**src/rtl/ahbl_apb_pkg.sv**
```systemverilog
// Shared types, AHB-Lite encodings and the transfer-size decoder for the
// AHB-Lite to APB4 bridge.
package ahbl_apb_pkg;

  typedef enum logic [2:0] {
    ST_IDLE   = 3'd0,
    ST_WCAP   = 3'd1,
    ST_SETUP  = 3'd2,
    ST_ACCESS = 3'd3,
    ST_DONE   = 3'd4,
    ST_ERR1   = 3'd5,
    ST_ERR2   = 3'd6
  } state_e;

  localparam logic [1:0] HTRANS_IDLE   = 2'b00;
  localparam logic [1:0] HTRANS_BUSY   = 2'b01;
  localparam logic [1:0] HTRANS_NONSEQ = 2'b10;
  localparam logic [1:0] HTRANS_SEQ    = 2'b11;

  localparam logic HRESP_OKAY  = 1'b0;
  localparam logic HRESP_ERROR = 1'b1;

  localparam logic [2:0] HSIZE_BYTE = 3'b000;
  localparam logic [2:0] HSIZE_HALF = 3'b001;
  localparam logic [2:0] HSIZE_WORD = 3'b010;

  typedef struct packed {
    logic       legal;
    logic [3:0] strb;
  } strb_dec_t;

  // Byte lanes touched by a transfer, plus whether the size/alignment pair
  // is one the APB side can carry.
  function automatic strb_dec_t decode_strb(input logic [2:0] size,
                                            input logic [1:0] addr);
    strb_dec_t d;
    // NOTE: every field gets a default before the case so no path leaves it
    // unassigned; in always_comb the same habit is what prevents latches.
    d.legal = 1'b1;
    d.strb  = 4'b0000;
    case (size)
      HSIZE_BYTE: d.strb = 4'b0001 << addr;
      HSIZE_HALF: begin
        d.legal = ~addr[0];
        d.strb  = addr[1] ? 4'b1100 : 4'b0011;
      end
      HSIZE_WORD: begin
        d.legal = (addr == 2'b00);
        d.strb  = 4'b1111;
      end
      default: d.legal = 1'b0;
    endcase
    return d;
  endfunction

endpackage

```
**src/rtl/ahbl_to_apb4_bridge.sv**
```systemverilog
// AHB-Lite slave to APB4 master bridge: one APB SETUP/ACCESS per AHB beat,
// byte strobes, PSLVERR/timeout mapped onto the two-cycle AHB ERROR response.
module ahbl_to_apb4_bridge
  import ahbl_apb_pkg::*;
#(
  parameter int PADDR_WIDTH    = 16,
  parameter int TIMEOUT_CYCLES = 0
) (
  input  logic                   HCLK,
  input  logic                   HRESET,
  input  logic                   HSEL,
  input  logic [31:0]            HADDR,
  input  logic [1:0]             HTRANS,
  input  logic                   HWRITE,
  input  logic [2:0]             HSIZE,
  input  logic [2:0]             HBURST,
  input  logic [31:0]            HWDATA,
  input  logic                   HREADYIN,
  output logic                   HREADYOUT,
  output logic                   HRESP,
  output logic [31:0]            HRDATA,
  output logic [PADDR_WIDTH-1:0] PADDR,
  output logic                   PSEL,
  output logic                   PENABLE,
  output logic                   PWRITE,
  output logic [31:0]            PWDATA,
  output logic [3:0]             PSTRB,
  input  logic [31:0]            PRDATA,
  input  logic                   PREADY,
  input  logic                   PSLVERR
);

  // Keep the counter at least one bit wide when the timeout is disabled.
  localparam int TW = (TIMEOUT_CYCLES > 0) ? $clog2(TIMEOUT_CYCLES + 1) : 1;

  state_e        state, state_nxt;
  logic [TW-1:0] to_cnt;
  strb_dec_t     dec;
  logic          ready_st;
  logic          accept;
  logic          timeout_hit;
  logic          unused_bits;

  assign unused_bits = ^{HBURST, HADDR[31:PADDR_WIDTH]};

  assign ready_st = (state == ST_IDLE) || (state == ST_DONE) || (state == ST_ERR2);
  assign accept   = HSEL & HREADYIN & ready_st &
                    ((HTRANS == HTRANS_NONSEQ) || (HTRANS == HTRANS_SEQ));
  assign dec      = decode_strb(HSIZE, HADDR[1:0]);

  assign timeout_hit = (TIMEOUT_CYCLES != 0) && !PREADY &&
                       (to_cnt == TW'(TIMEOUT_CYCLES - 1));

  // Bus handshake and APB strobes are pure decodes of the state register,
  // so they follow reset on the same edge.
  assign HREADYOUT = ready_st;
  assign HRESP     = ((state == ST_ERR1) || (state == ST_ERR2)) ? HRESP_ERROR : HRESP_OKAY;
  assign PSEL      = (state == ST_SETUP) || (state == ST_ACCESS);
  assign PENABLE   = (state == ST_ACCESS);

  always_comb begin
    state_nxt = state;
    case (state)
      ST_IDLE, ST_DONE, ST_ERR2: begin
        if (!accept)          state_nxt = ST_IDLE;
        else if (!dec.legal)  state_nxt = ST_ERR1;
        else if (HWRITE)      state_nxt = ST_WCAP;
        else                  state_nxt = ST_SETUP;
      end
      ST_WCAP:  state_nxt = ST_SETUP;
      ST_SETUP: state_nxt = ST_ACCESS;
      ST_ACCESS: begin
        if (PREADY)           state_nxt = PSLVERR ? ST_ERR1 : ST_DONE;
        else if (timeout_hit) state_nxt = ST_ERR1;
      end
      ST_ERR1:  state_nxt = ST_ERR2;
      default:  state_nxt = ST_IDLE;
    endcase
  end

  // NOTE: all state here is updated with non-blocking assignments so every
  // register samples the pre-edge values, independent of statement order.
  always_ff @(posedge HCLK) begin
    if (HRESET) begin
      state  <= ST_IDLE;
      to_cnt <= '0;
      HRDATA <= '0;
      PADDR  <= '0;
      PWRITE <= 1'b0;
      PWDATA <= '0;
      PSTRB  <= 4'b0000;
    end else begin
      state <= state_nxt;

      // Only accepted, legal beats touch the APB address side, so it never
      // changes while a SETUP/ACCESS is in flight.
      if (accept && dec.legal) begin
        PADDR  <= HADDR[PADDR_WIDTH-1:0];
        PWRITE <= HWRITE;
        PSTRB  <= HWRITE ? dec.strb : 4'b0000;
      end

      if (state == ST_WCAP)
        PWDATA <= HWDATA;

      if (state == ST_SETUP)
        to_cnt <= '0;
      else if (state == ST_ACCESS && !PREADY)
        to_cnt <= to_cnt + TW'(1);

      if (state == ST_ACCESS && PREADY && !PSLVERR && !PWRITE)
        HRDATA <= PRDATA;
    end
  end

endmodule

```
**config.mk**
```make
export PLATFORM = asap7
export DESIGN_NAME = ahbl_to_apb4_bridge
export DESIGN_NICKNAME = d
export VERILOG_FILES = /design/src/rtl/ahbl_apb_pkg.sv /design/src/rtl/ahbl_to_apb4_bridge.sv
export SDC_FILE = /design/constraint.sdc
export NUM_CORES = 1
export LEC_CHECK = 0
export BUFFER_PORTS_ARGS = -buffer_cell BUFx4_ASAP7_75t_R
export CORE_AREA = 1 1 9.7 13.4
export CORNER = BC
export CTS_CLUSTER_DIAMETER = 40
export DETAILED_ROUTE_END_ITERATION = 8
export DIE_AREA = 0 0 10.7 14.4
export PLACE_DENSITY = 0.86
export SLEW_MARGIN = 20
export SYNTH_ARGS = -nofsm -noshare
export SYNTH_HDL_FRONTEND = slang
export SYNTH_SLANG_ARGS = --single-unit
```
**constraint.sdc**
```tcl
# times in ps, capacitances in fF
create_clock -name HCLK -period 250 [get_ports HCLK]
set_input_delay 0 -clock HCLK [delete_from_list [all_inputs] [get_ports HCLK]]
set_output_delay 0 -clock HCLK [all_outputs]
set_load 3 [all_outputs]
```
# ---- Word level (Yosys, flattened, before mapping)
# Index checks and enable logic that the tools add are counted.
# W data, S select, Z words.
dict set report word_totals {
  regBits 88
  input_bits 111
}
dict set report classes {
  eq_ne 11
  shifts 1
  mux 11
  bitwise_logic 4
  n_reduce_logical 15
}
# cell count
set ops {}
lappend ops {{$pmux W3 S5} 1}
lappend ops {{$pmux W4 S3} 1}
lappend ops {{$eq A3 B2 Y1 const B} 3}
lappend ops {{$eq A3 B3 Y1 const B} 3}
lappend ops {{$mux W3} 3}
lappend ops {{$mux W4} 2}
lappend ops {{$eq A3 B1 Y1 const B} 2}
lappend ops {{$logic_not A3 Y1} 2}
lappend ops {{$logic_or A1 B1 Y1} 5}
lappend ops {{$eq A2 B2 Y1 const B} 2}
lappend ops {{$logic_and A1 B1 Y1} 4}
lappend ops {{$shl A1 B2 Y4 const A} 1}
lappend ops {{$and A1 B1 Y1} 3}
lappend ops {{$pmux W1 S3} 1}
lappend ops {{$reduce_or A3 Y1} 1}
lappend ops {{$logic_not A1 Y1} 2}
lappend ops {{$logic_not A2 Y1} 1}
lappend ops {{$mux W1} 2}
lappend ops {{$mux W2} 1}
lappend ops {{$ne A2 B1 Y1 const B} 1}
lappend ops {{$not A1 Y1} 1}

# ---- Depth between registers and ports, before layout
# Gate-level depths: netlist of the first run.
dict set report depth {
  depth_word 7
  ltp_mapped 6
  mapped_depth_nobuf 5
}

# ---- Worst setup path after synthesis of the first run
# OpenSTA, ideal clock, no wires.
dict set report synth_path {
  path_type {register -> register}
  startpoint {reg state[0]}
  endpoint {reg PADDR[0]}
  setup_ps 15.2
  arrival_ps 150.0
  slack_ps 84.8
  stages_incl_launch_ff 5
  n_path_buf 1
  synth_period_minus_slack_ps 165.2
  path_cell_list {DFFHQNx1 OA211x2 NAND2x1 BUFx2 OA211x2}
}
dict set report synth_between {
  elab_chain_cells 6
  word_cells_on_any_way 8
}
# element line_no
set synth_rtl {}
lappend synth_rtl {{start, declared} ahbl_to_apb4_bridge.sv:36} ;# state_e state, state_nxt;
lappend synth_rtl {{start signal, assigned} ahbl_to_apb4_bridge.sv:93} ;# state <= state_nxt;
lappend synth_rtl {{$eq A3 B3 Y1 or $logic_not A3 Y1 (tied branches)} ahbl_to_apb4_bridge.sv:46} ;# assign ready_st = (state == ST_IDLE) || (state == ST_DONE) || (state == ST_ERR2);
lappend synth_rtl {{$logic_or A1 B1 Y1} ahbl_to_apb4_bridge.sv:46}
lappend synth_rtl {{$logic_or A1 B1 Y1 (*)} ahbl_to_apb4_bridge.sv:46}
lappend synth_rtl {{$and A1 B1 Y1 (*) (2 in a row)} ahbl_to_apb4_bridge.sv:47} ;# assign accept = HSEL & HREADYIN & ready_st &
lappend synth_rtl {{$logic_and A1 B1 Y1 (*)} ahbl_to_apb4_bridge.sv:97} ;# if (accept && dec.legal) begin
lappend synth_rtl {{end signal, assigned} ahbl_to_apb4_bridge.sv:98} ;# PADDR <= HADDR[PADDR_WIDTH-1:0];
lappend synth_rtl {{end, declared} ahbl_to_apb4_bridge.sv:22} ;# output logic [PADDR_WIDTH-1:0] PADDR,
# Mark *: on every way between the ends. The rest lies on a longest branch, timed or not.
# A chain may end at the register's enable or synchronous reset.

# ---- Worst setup path in the final report of the first run
dict set report layout_path {
  startpoint {reg state[1]}
  endpoint {reg PWDATA[28]}
}
dict set report layout_between {
  elab_chain_cells 1
}
# element line_no
set layout_rtl {}
lappend layout_rtl {{$eq A3 B1 Y1} ahbl_to_apb4_bridge.sv:103} ;# if (state == ST_WCAP)
lappend layout_rtl {{end signal, assigned} ahbl_to_apb4_bridge.sv:90} ;# PWDATA <= '0;
lappend layout_rtl {{end signal, assigned} ahbl_to_apb4_bridge.sv:104} ;# PWDATA <= HWDATA;
lappend layout_rtl {{end, declared} ahbl_to_apb4_bridge.sv:26} ;# output logic [31:0] PWDATA,
# Every way passes these cells.

==> impl_results.md, run 1 <==
* Status: finished, final reports clean
* Fillers at 347
* Initial Utilization at 51.10%
* Req. time, crit path at 293 ps
* Largest net degree at the start of global routing at 65
* Initial DRC count at 149
* Worst VDD drop at 4.458 mV
* Synth Flop Type: DFFHQNx1
* CP Max Fanout at 64
* Area leader, netlist: DFFHQNx1
* Grt total ovfl at 0
* Syn Std Cell Area at 53.64 sq um
* Asr flop ratio synth at 0%
* Cts bufs inserted at 9
* HPWL Detailed at 946.3 microns
* Total negative slack at 0 ps
* Clock Latency Late Sink at 49 ps
* Power per Cell Area at 13,950 mW/mm^2
* Warnings from Yosys at 1
* Post-Syn Instances at 419
* Area Overhead vs Synth at 73.44%
* Min cycle time layout at 212.7 ps
* Total leakage power at 64.67 nW
* Clk_skew at 2.776 ps
* DIE HEIGHT at 14.40 microns
* Register area share after synthesis at 47.84%
* # DRC at 0
* Die width at 10.70 microns
* Final hold violations at 0
* Pre-antenna DRT Iters at 4
* # rows at 45
* Vias in the first global route at 5,121
* First-pass GRT wire length at 2447 microns
* Tot GR Track Use at 12.51%
* Least-Margin Pin Slew at 107.0 ps
* Clock sinks at 88
* Share of cells above drive strength 1 at 65.67%
* Total Wirelength at 1916 microns
* Port Buf Inserts at 179
* Syn_nets at 530
* Startpoint Class: register
* Max Freq at 4702 MHz
* Core Box Area at 105.0 sq um
* Clk pin slew, worst setup/hold paths at 22 ps
* Critical path type: register to register
* I/O Pins at 200
* Max-cap check violation count at 0
* Synth top area share at 47.84%
* Total die area at 154.1 sq um
* Synthesis-stage register bit count at 88
* Final period util at 85.06%
* Post-DRT Antenna Nets at 0
* Wire length per cell at 2.069 microns
* Worst Hold Class: input port to register
* Critical path arrival at 255 ps
* CTS tree: built
* Post-route cell area at 93.04 sq um
* CTS Root Cell: BUFx4
* # diodes at 0
* Routed vias at 5,833
* Max-slew violations at 0
* Clock buffer depth at 2
* Max-slew headroom at 66.56%
* Post-synthesis area per instance at 0.1280 sq um
* # setup viols final at 0
* Post-DP Area at 72.36 sq um
* NumNets Final at 942
* Crit end category: register
* Post-synth top cells: 93 x INVx1, 88 x DFFHQNx1, 83 x OA211x2
* Distinct cells, synth at 25
* Vias per cell at 6.299
* H-tree depth at 3
* GPL Wtd Cong at 0.5551
* Synth top area cells: DFFHQNx1 48%, OA211x2 18%, AO21x1 8.3%, INVx1 7.6%, NAND2x1 5.9%
* RSZ-0062 raised after global routing: false
* Most frequent cell after synthesis: INVx1
critical path, stage by stage (launching register included):
cell,delay [ps]
DFFHQNx1,56
INVx2,14
OR3x2,27
BUFx6f,32
NAND2x1,21
OA211x2,24
BUFx2,14
repair_timing:
action                                 in CTS  in global routing
endpoints found under the hold margin      88                 43
hold buffers                              138                109
gates resized for setup                     0                  0
setup buffers                               0                  0
report_power, final:
part / internal [mW] / switching [mW]
sequential: 0.556 / 0.0146
clock: 0.234 / 0.215
combinational: 0.169 / 0.110
total: 0.958 / 0.340
sequential cells by signal, summed over array words and instances, names as in the netlist:
| name | cells |
|---|---|
| PWDATA | 32 |
| HRDATA | 32 |
| PADDR | 16 |
| state | 3 |
| PWRITE | 1 |
| PSTRB | 4 |
stage by stage:
stage / setup slack (ps) / instances / total power [mW] / util [%] / hold WS, ps
finish: 37.34 / 926 / 1.298 / 88.63 / 1.185
global route: 35.33 / 926 / 1.321 / 88.63 / 0.1676
CTS: 46.40 / 817 / 1.247 / 81.06 / -26.23
detailed placement: 56.70 / 663 / 0.7849 / 68.93 / 19.15
global placement: 58.72 / 663 / 0.7825 / 68.93 / 18.87
floorplan: 84.80 / 419 / 0.6992 / - / 8.902
routing by layer:
| layer | up-vias | global-route usage [%] | routed length, microns |
|---|---|---|---|
| M7 | - | 0 | 0 |
| M6 | 0 | 0 | 0 |
| M5 | 0 | 6.220 | 126 |
| M4 | 125 | 3.987 | 214 |
| M3 | 504 | 27.28 | 1024 |
| M2 | 2990 | 23.01 | 551 |
| M1 | 2214 | - | - |
logic make-up after synthesis:
logic type      share of synthesized area, %
simple gates                           9.214
buf+inv                                13.24
xor+xnor                              0.2990
compound gates                         29.41
flops                                  47.84
area by class of cell:
class / instances / area, sq um / share of cell area [%]
well taps: 90 / 2.624 / 2.821
clock buffers: 12 / 2.027 / 2.178
clock inverters: 4 / 0.6415 / 0.6895
multi-input cells: 203 / 20.89 / 22.46
inverters: 96 / 4.243 / 4.560
repair buffers: 433 / 36.95 / 39.71
flip-flops and latches: 88 / 25.66 / 27.58
placed cells by master, fill, tap and decap left out, drive strengths merged:
master | synthesis | routed
AOI221 | 1 | 1
NOR2 | 4 | 4
AND4 | 2 | 2
OR3 | 5 | 5
AO32 | 5 | 5
DFFHQN | 88 | 88
OA21 | 3 | 3
AO22 | 1 | 1
XOR2 | 1 | 1
OR4 | 1 | 1
OA211 | 83 | 83
AND2 | 2 | 2
BUF | 32 | 445
NAND2 | 37 | 37
AOI21 | 3 | 3
INV | 96 | 99
CKINVDC | 0 | 1
AO21 | 51 | 51
AND3 | 4 | 4
worst paths after layout:
kind | to | startpoint | cells past startpoint | slack [ps]
max reg2reg | PWDATA[28]$_SDFFE_PP0P_ | state[1]$_SDFFE_PP0P_ | 6 | 37
min reg2reg | PSTRB[0]$_SDFFE_PP0P_ | PSTRB[0]$_SDFFE_PP0P_ | 2 | 49
min | PADDR[0]$_SDFFE_PP0P_ | HADDR[0] | 4 | 1
max | PWDATA[28]$_SDFFE_PP0P_ | state[1]$_SDFFE_PP0P_ | 6 | 37
Power figures use the tool's default switching activity.
==> run 2: changes to the inputs <==
Settings changed: ABC_AREA set to 1, CORE_AREA 1 1 9.7 13.4 to 1 1 10 13.7, DIE_AREA 0 0 10.7 14.4 to 0 0 11 14.7, PLACE_DENSITY 0.86 to 0.85.
==> run 2 against run 1 <==
Register-to-register slack improved by 4 ps. Combinational power rose by 46%. Sequential share of layout area fell by 1.1 points. Clock power fell by 19%. Critical path type unchanged.
==> impl_results.md, run 2 <==
* Clock buffer depth at 2 (unchanged)
* Pre-antenna DRT Iters at 4 (unchanged)
* Total negative slack at 0 ps (unchanged)
* Core Box Area at 111.3 sq um (was 105.0 sq um)
* Largest regs: HRDATA x32, PWDATA x32, PADDR x16 (unchanged)
* # setup viols final at 0 (unchanged)
* Synth Flop Type: DFFHQNx1 (unchanged)
* Max stage delay on crit path at 62 ps (was 56 ps)
* Worst Hold Class: input port to register (unchanged)
* GPL Wtd Cong at 0.5436 (was 0.5551)
* Final hold violations at 0 (unchanged)
* Hold Crit Depth at 4 (unchanged)
* # rows at 46 (was 45)
* Syn Std Cell Area at 56.64 sq um (was 53.64 sq um)
* Warnings from Yosys at 1 (unchanged)
* Most frequent cell after synthesis: INVx1 (unchanged)
* Tot GR Track Use at 11.50% (was 12.51%)
* H-tree depth at 3 (unchanged)
* Die width at 11 microns (was 10.70 microns)
* RSZ-0062 raised after global routing: false (unchanged)
* Max-cap check violation count at 0 (unchanged)
* Routed vias at 5,651 (was 5,833)
* Hold Crit Start: HSIZE[1] (was HADDR[0])
* Synth top area share at 45.30% (was 47.84%)
* Share of cells above drive strength 1 at 59.12% (was 65.67%)
* Critical path arrival at 247 ps (was 255 ps)
* Min cycle time layout at 208.6 ps (was 212.7 ps)
* Clk pin slew, worst setup/hold paths at 20 ps (was 22 ps)
* Clk_skew at 2.884 ps (was 2.776 ps)
* Port Buf Inserts at 179 (unchanged)
* Crit Reg-Reg Startpoint: state[2]$_SDFFE_PP0P_ (was state[1]$_SDFFE_PP0P_)
* # DRC at 0 (unchanged)
* Post-Syn Instances at 427 (was 419)
* Startpoint Class: register (unchanged)
* Area Overhead vs Synth at 70.94% (was 73.44%)
* Total Wirelength at 1891 microns (was 1916 microns)
* # diodes at 0 (unchanged)
* Synth top area cells: DFFHQNx1 45%, AOI21x1 12%, OAI21x1 10%, INVx1 7.4%, OA211x2 6.6% (was DFFHQNx1 48%, OA211x2 18%, AO21x1 8.3%, INVx1 7.6%, NAND2x1 5.9%)
* Max-slew violations at 0 (unchanged)
* Hold WS at 1.682 ps (was 1.185 ps)
* Final period util at 83.44% (was 85.06%)
* Worst VDD drop at 4.822 mV (was 4.458 mV)
* Area leader, netlist: DFFHQNx1 (unchanged)
* Hold Path Sink: PSTRB[3]$_SDFFE_PP0P_ (was PADDR[0]$_SDFFE_PP0P_)
* Power per Cell Area at 14,170 mW/mm^2 (was 13,950 mW/mm^2)
* Initial DRC count at 108 (was 149)
* Asr flop ratio synth at 0% (unchanged)
* FF-to-FF End: PADDR[9]$_SDFFE_PP0P_ (was PWDATA[28]$_SDFFE_PP0P_)
* Cts bufs inserted at 9 (unchanged)
* Largest net degree at the start of global routing at 38 (was 65)
* Post-synthesis area per instance at 0.1327 sq um (was 0.1280 sq um)
* Crit end category: register (unchanged)
* Post-synth top cells: 96 x INVx1, 88 x DFFHQNx1, 59 x AOI21x1 (was 93 x INVx1, 88 x DFFHQNx1, 83 x OA211x2)
* Total leakage power at 60.47 nW (was 64.67 nW)
* Hold Buf Count CTS at 140 (was 138)
* Clock Latency Late Sink at 48 ps (was 49 ps)
* Worst setup margin at 41.40 ps (was 37.34 ps)
* Clock sinks at 88 (unchanged)
* Register area share after synthesis at 45.30% (was 47.84%)
* Finished Layout Cells at 953 (was 926)
* WL M3 at 1069 microns (was 1024 microns)
* Placed Cells incl. Taps at 679 (was 663)
* Critical path type: register to register (unchanged)
* Core utilization of the finished layout at 86.97% (was 88.63%)
* CTS tree: built (unchanged)
* Top delay family on crit path: flip-flops (was buffers and inverters)
* DP Worst Slack at 61.42 ps (was 56.70 ps)
* DIE HEIGHT at 14.70 microns (was 14.40 microns)
* Routed wl M4 at 155 microns (was 214 microns)
* Most frequent cells in the layout: 258 x BUFx2, 188 x BUFx4, 95 x INVx1 (was 247 x BUFx2, 188 x BUFx4, 93 x INVx1)
* CP Max Fanout at 32 (was 64)
* Synthesis-stage register bit count at 88 (unchanged)
* First-pass GRT wire length at 2363 microns (was 2447 microns)
* Distinct cells, synth at 24 (was 25)
* Least-Margin Pin Slew at 90.23 ps (was 107.0 ps)
* Post CTS Setup Buffer Count at 0 (unchanged)
* Post-CTS sizing at 0 (unchanged)
* Wire length per cell at 1.984 microns (was 2.069 microns)
* Grt total ovfl at 0 (unchanged)
* Crit-path cells: AOI21x1 -> NAND2x2 -> INVx2 -> NAND2x2 -> BUFx6f -> OAI21x1 -> BUFx2 -> AOI21x1 (was INVx2 -> OR3x2 -> BUFx6f -> NAND2x1 -> OA211x2 -> BUFx2)
* I/O Pins at 200 (unchanged)
* Post-DRT Antenna Nets at 0 (unchanged)
* CTS Root Cell: BUFx4 (unchanged)
* Vias in the first global route at 5,022 (was 5,121)
* Total die area at 161.7 sq um (was 154.1 sq um)
* HPWL Detailed at 1001 microns (was 946.3 microns)
* NumNets Final at 967 (was 942)
* Status: finished, final reports clean (unchanged)
* FF-to-FF path depth at 8 (was 6)
* FF-to-FF setup slack at 41 ps (was 37 ps)
* Req. time, crit path at 288 ps (was 293 ps)
* Vias per cell at 5.930 (was 6.299)
* Syn_nets at 538 (was 530)
* Buf/Inv on CP at 3 (unchanged)
* Crit path max-delay cell type: DFFHQNx1 (unchanged)
* Max-slew headroom at 71.80% (was 66.56%)
* Most common cell after layout, fill and taps aside: BUFx2 (unchanged)
* Wire length on M2 at 535 microns (was 551 microns)
* Initial Utilization at 50.88% (was 51.10%)
* Max Freq at 4794 MHz (was 4702 MHz)
## run 2: power breakdown
group	internal [mW]	total [mW]	switching (mW)	leakage (nW)
sequential	0.578	0.604	0.0259	14.5
combinational	0.230	0.406	0.176	44.5
clock	0.167	0.362	0.195	1.49
total	0.975	1.37	0.397	60.5
## run 2: worst register-to-register path, delay by kind of cell, from the launching register on
kind                   cells  stage delay [ps]
AOI/OAI and AO/OA          3               56
buffers and inverters      3               52
DFF                        1               61
and+or+nand+nor            2               29
## run 2: cell families (layout without fill, tap and decap cells)
| kind of cell | Yosys count | in the layout | share of synthesized area, % |
|---|---|---|---|
| AOI/OAI and AO/OA | 149 | 149 | 30.84 |
| buffers and inverters | 126 | 560 | 12.25 |
| DFF | 88 | 88 | 45.30 |
| and+or+nand+nor | 64 | 64 | 11.61 |
## run 2: layer usage
layer  global-route usage (%)  up-vias  part of all wire, %
M1                          -     2209                    -
M2                      20.22     2900                   28
M3                      26.21      400                   57
M4                      3.596      142                  8.2
M5                      5.596        0                  6.9
M6                          0        0                    0
M7                          0        -                    0
## run 2: metrics by stage
step / area, sq um / power, mW
after floorplan: 56.64 / 0.7910
after global placement: 76.15 / 0.9063
after detailed placement: 76.15 / 0.9109
after CTS: 88.22 / 1.292
after global routing: 96.83 / 1.398
final: 96.83 / 1.372
## run 2: final cells by class
type	count	area [sq um]
fill	420	14.51
clock inverter	3	0.2479
inverter	99	4.389
timing repair buffer	445	38.19
tap	92	2.683
sequential	88	25.66
clock buffer	13	1.618
multi-input combinational	213	24.04
## run 2: worst max path at each step
stage / start / endpoint / slack, ps / cells after the start
floorplan: state[0]$_SDFFE_PP0P_ / PADDR[10]$_SDFFE_PP0P_ / 78 / 8
global placement: state[0]$_SDFFE_PP0P_ / PWDATA[12]$_SDFFE_PP0P_ / 64 / 5
finish: state[2]$_SDFFE_PP0P_ / PADDR[9]$_SDFFE_PP0P_ / 41 / 8
global route: state[2]$_SDFFE_PP0P_ / PADDR[5]$_SDFFE_PP0P_ / 35 / 8
CTS: state[2]$_SDFFE_PP0P_ / PADDR[10]$_SDFFE_PP0P_ / 49 / 8
detailed placement: state[0]$_SDFFE_PP0P_ / PWDATA[10]$_SDFFE_PP0P_ / 61 / 5
==> run 3: changes to the inputs <==
Settings changed: CORE_AREA 1 1 10 13.7 to 1 1 10.7 14.8, DIE_AREA 0 0 11 14.7 to 0 0 11.7 15.8, PLACE_DENSITY 0.85 to 0.77.
Clock period 250 ps to 175 ps, I/O delays scaled along.
==> run 3 against run 2 <==
Flip-flop and latch count stayed put. Critical path depth shrank 2. Via count down 3.5%. Die area grew 14%. First-iteration DRC count fell by 10%. Fmax grew 21%. Worst hold slack hardly changed. Critical endpoint is now PWDATA[28]$_SDFFE_PP0P_. Sequential power rose by 43%. Final cell count increased by 1.5%.
==> impl_results.md, run 3 (synthesis gave the netlist of run 2 again) <==
* Cts bufs inserted at 9 (unchanged)
* Post-route cell area at 98.14 sq um (was 96.83 sq um)
* Finished Layout Cells at 967 (was 953)
* Area Overhead vs Synth at 73.26% (was 70.94%)
* GPL Wtd Cong at 0.5534 (was 0.5436)
* # setup viols final at 0 (unchanged)
* CP Max Fanout at 25 (was 32)
* Worst VDD drop at 9.014 mV (was 4.822 mV)
* FF-to-FF path depth at 6 (was 8)
* CTS Root Cell: BUFx4 (unchanged)
* Switch share at 26.64% (was 28.95%)
* Final hold violations at 0 (unchanged)
* Largest regs: HRDATA x32, PWDATA x32, PADDR x16 (unchanged)
* Critical path arrival at 218 ps (was 247 ps)
* Post-DRT Antenna Nets at 0 (unchanged)
* Initial DRC count at 97 (was 108)
* Top delay family on crit path: buffers and inverters (was flip-flops)
* Max-cap check violation count at 0 (unchanged)
* Max Freq at 5809 MHz (was 4794 MHz)
* Post CTS Setup Buffer Count at 0 (unchanged)
* Most common cell after layout, fill and taps aside: BUFx2 (unchanged)
* Critical path type: register to register (unchanged)
* Worst Hold Class: input port to register (unchanged)
* Tot GR Track Use at 9.475% (was 11.50%)
* NumNets Final at 975 (was 967)
* Vias in the first global route at 4,993 (was 5,022)
* Crit end category: register (unchanged)
* First-pass GRT wire length at 2249 microns (was 2363 microns)
* Total die area at 184.9 sq um (was 161.7 sq um)
* Crit path max-delay cell type: DFFHQNx2 (was DFFHQNx1)
* Internal at 1.446 mW (was 974.9 uW)
* Placed Cells incl. Taps at 700 (was 679)
* HPWL Detailed at 1027 microns (was 1001 microns)
* DIE HEIGHT at 15.80 microns (was 14.70 microns)
* Min cycle time layout at 172.2 ps (was 208.6 ps)
* Total Wirelength at 1679 microns (was 1891 microns)
* Most frequent cells in the layout: 254 x BUFx2, 188 x BUFx4, 95 x INVx1 (was 258 x BUFx2, 188 x BUFx4, 95 x INVx1)
* Status: finished, final reports clean (unchanged)
* I/O Pins at 200 (unchanged)
* Share of cells above drive strength 1 at 59.63% (was 59.12%)
* Hold Crit Start: HADDR[1] (was HSIZE[1])
* FF-to-FF End: PWDATA[28]$_SDFFE_PP0P_ (was PADDR[9]$_SDFFE_PP0P_)
* Hold Path Sink: PADDR[1]$_SDFFE_PP0P_ (was PSTRB[3]$_SDFFE_PP0P_)
* FF-to-FF setup slack at 3 ps (was 41 ps)
* # DRC at 0 (unchanged)
* Least-Margin Pin Slew at 83.38 ps (was 90.23 ps)
* Routed vias at 5,452 (was 5,651)
* H-tree depth at 3 (unchanged)
* Clock share of power at 27.1% (was 26.4%)
* Clk pin slew, worst setup/hold paths at 19 ps (was 20 ps)
* Startpoint Class: register (unchanged)
* Total leakage power at 62.56 nW (was 60.47 nW)
* CTS tree: built (unchanged)
* Largest net degree at the start of global routing at 43 (was 38)
* Post-DP Area at 77.70 sq um (was 76.15 sq um)
* Wire length per cell at 1.736 microns (was 1.984 microns)
* Pre-antenna DRT Iters at 4 (unchanged)
* Clk_skew at 3.503 ps (was 2.884 ps)
* Crit-path cells: BUFx3 -> NAND2x2 -> BUFx6f -> NAND2x1 -> OA211x2 -> BUFx2 (was AOI21x1 -> NAND2x2 -> INVx2 -> NAND2x2 -> BUFx6f -> OAI21x1 -> BUFx2 -> AOI21x1)
* Clock sinks at 88 (unchanged)
* Grt total ovfl at 0 (unchanged)
* Power per Cell Area at 20,090 mW/mm^2 (was 14,170 mW/mm^2)
* Crit Reg-Reg Startpoint: state[2]$_SDFFE_PP0P_ (unchanged)
* Clock Latency Late Sink at 47 ps (was 48 ps)
* Clock buffer depth at 2 (unchanged)
* Port Buf Inserts at 179 (unchanged)
* Max-slew violations at 0 (unchanged)
* Hold Crit Depth at 5 (was 4)
* Initial Utilization at 43.41% (was 50.88%)
* Die width at 11.70 microns (was 11 microns)
* Buf/Inv on CP at 3 (unchanged)
* Total power at 1.971 mW (was 1.372 mW)
* Core Box Area at 130.5 sq um (was 111.3 sq um)
* Vias per cell at 5.638 (was 5.930)
* # rows at 50 (was 46)
* Total negative slack at 0 ps (unchanged)
* Comb power frac at 29.2% (was 29.6%)
* Reg power frac at 43.7% (was 44.0%)
* Max-slew headroom at 73.94% (was 71.80%)
* Final period util at 98.38% (was 83.44%)
* # diodes at 0 (unchanged)
* Max stage delay on crit path at 55 ps (was 62 ps)
* Req. time, crit path at 221 ps (was 288 ps)
* P_sw at 525.1 uW (was 397.2 uW)
==> run 3: cell count changes in the layout (fill, tap and decap cells not counted), sizes merged <==
cell / delta
INV: -2
BUF: +8
==> run 3: routing by layer <==
layer / up-vias / global-route usage, % / wire [microns] / share of wire [%]
M7: - / 0 / 0 / 0
M6: 0 / 0 / 0 / 0
M5: 0 / 4.659 / 119 / 7.1
M4: 132 / 2.959 / 125 / 7.4
M3: 317 / 21.99 / 955 / 57
M2: 2780 / 16.13 / 478 / 28
M1: 2223 / - / - / -
==> run 3: worst max path at each step <==
stage,slack (ps),cells after the start,start,to
floorplan,3,8,state[0]$_SDFFE_PP0P_,PADDR[10]$_SDFFE_PP0P_
global placement,7,7,state[2]$_SDFFE_PP0P_,PADDR[5]$_SDFFE_PP0P_
detailed placement,5,6,state[2]$_SDFFE_PP0P_,HRDATA[21]$_SDFFE_PP0P_
CTS,3,6,state[2]$_SDFFE_PP0P_,HRDATA[14]$_SDFFE_PP0P_
global route,-2,7,state[1]$_SDFFE_PP0P_,PWDATA[28]$_SDFFE_PP0P_
finish,3,6,state[2]$_SDFFE_PP0P_,PWDATA[28]$_SDFFE_PP0P_
==> run 3: power groups by stage <==
stage | clock, mW | sequential [mW] | combinational [mW]
after floorplan | 0 | 0.886 | 0.244
after global placement | 0 | 0.888 | 0.415
after detailed placement | 0 | 0.889 | 0.420
after CTS | 0.542 | 0.860 | 0.501
after global routing | 0.561 | 0.863 | 0.596
final | 0.535 | 0.861 | 0.575
==> run 3: stage by stage <==
stage	hold slack, ps	utilization, %	setup WS (ps)
detailed placement	21.74	59.54	4.793
floorplan	2.418	-	2.651
finish	1.653	75.21	2.843
global placement	21.29	59.54	6.663
CTS	-24.63	69.21	2.627
global route	0.9915	75.21	-2.038
==> run 3: repair_timing <==
item                                    in CTS  in global routing
gates resized for setup                      0                  2
endpoints found under the setup margin       0                 34
hold endpoints to repair                    88                 67
hold buffers                               146                107
==> run 3: cell type report <==
cell class                 instances  area (sq um)
fill                             540         32.35
clock inverter                     1       0.07290
clock buffer                      13         1.895
tap                              100         2.916
inverter                          99         4.389
multi-input combinational        213         24.04
timing repair buffer             453         39.13
sequential                        88         25.69
==> run 3: tightest hold or removal path, stage by stage <==
cell and delay (ps):
BUFx2 11, BUFx4 18, BUFx2 13, INVx1 7
AOI211x1 12
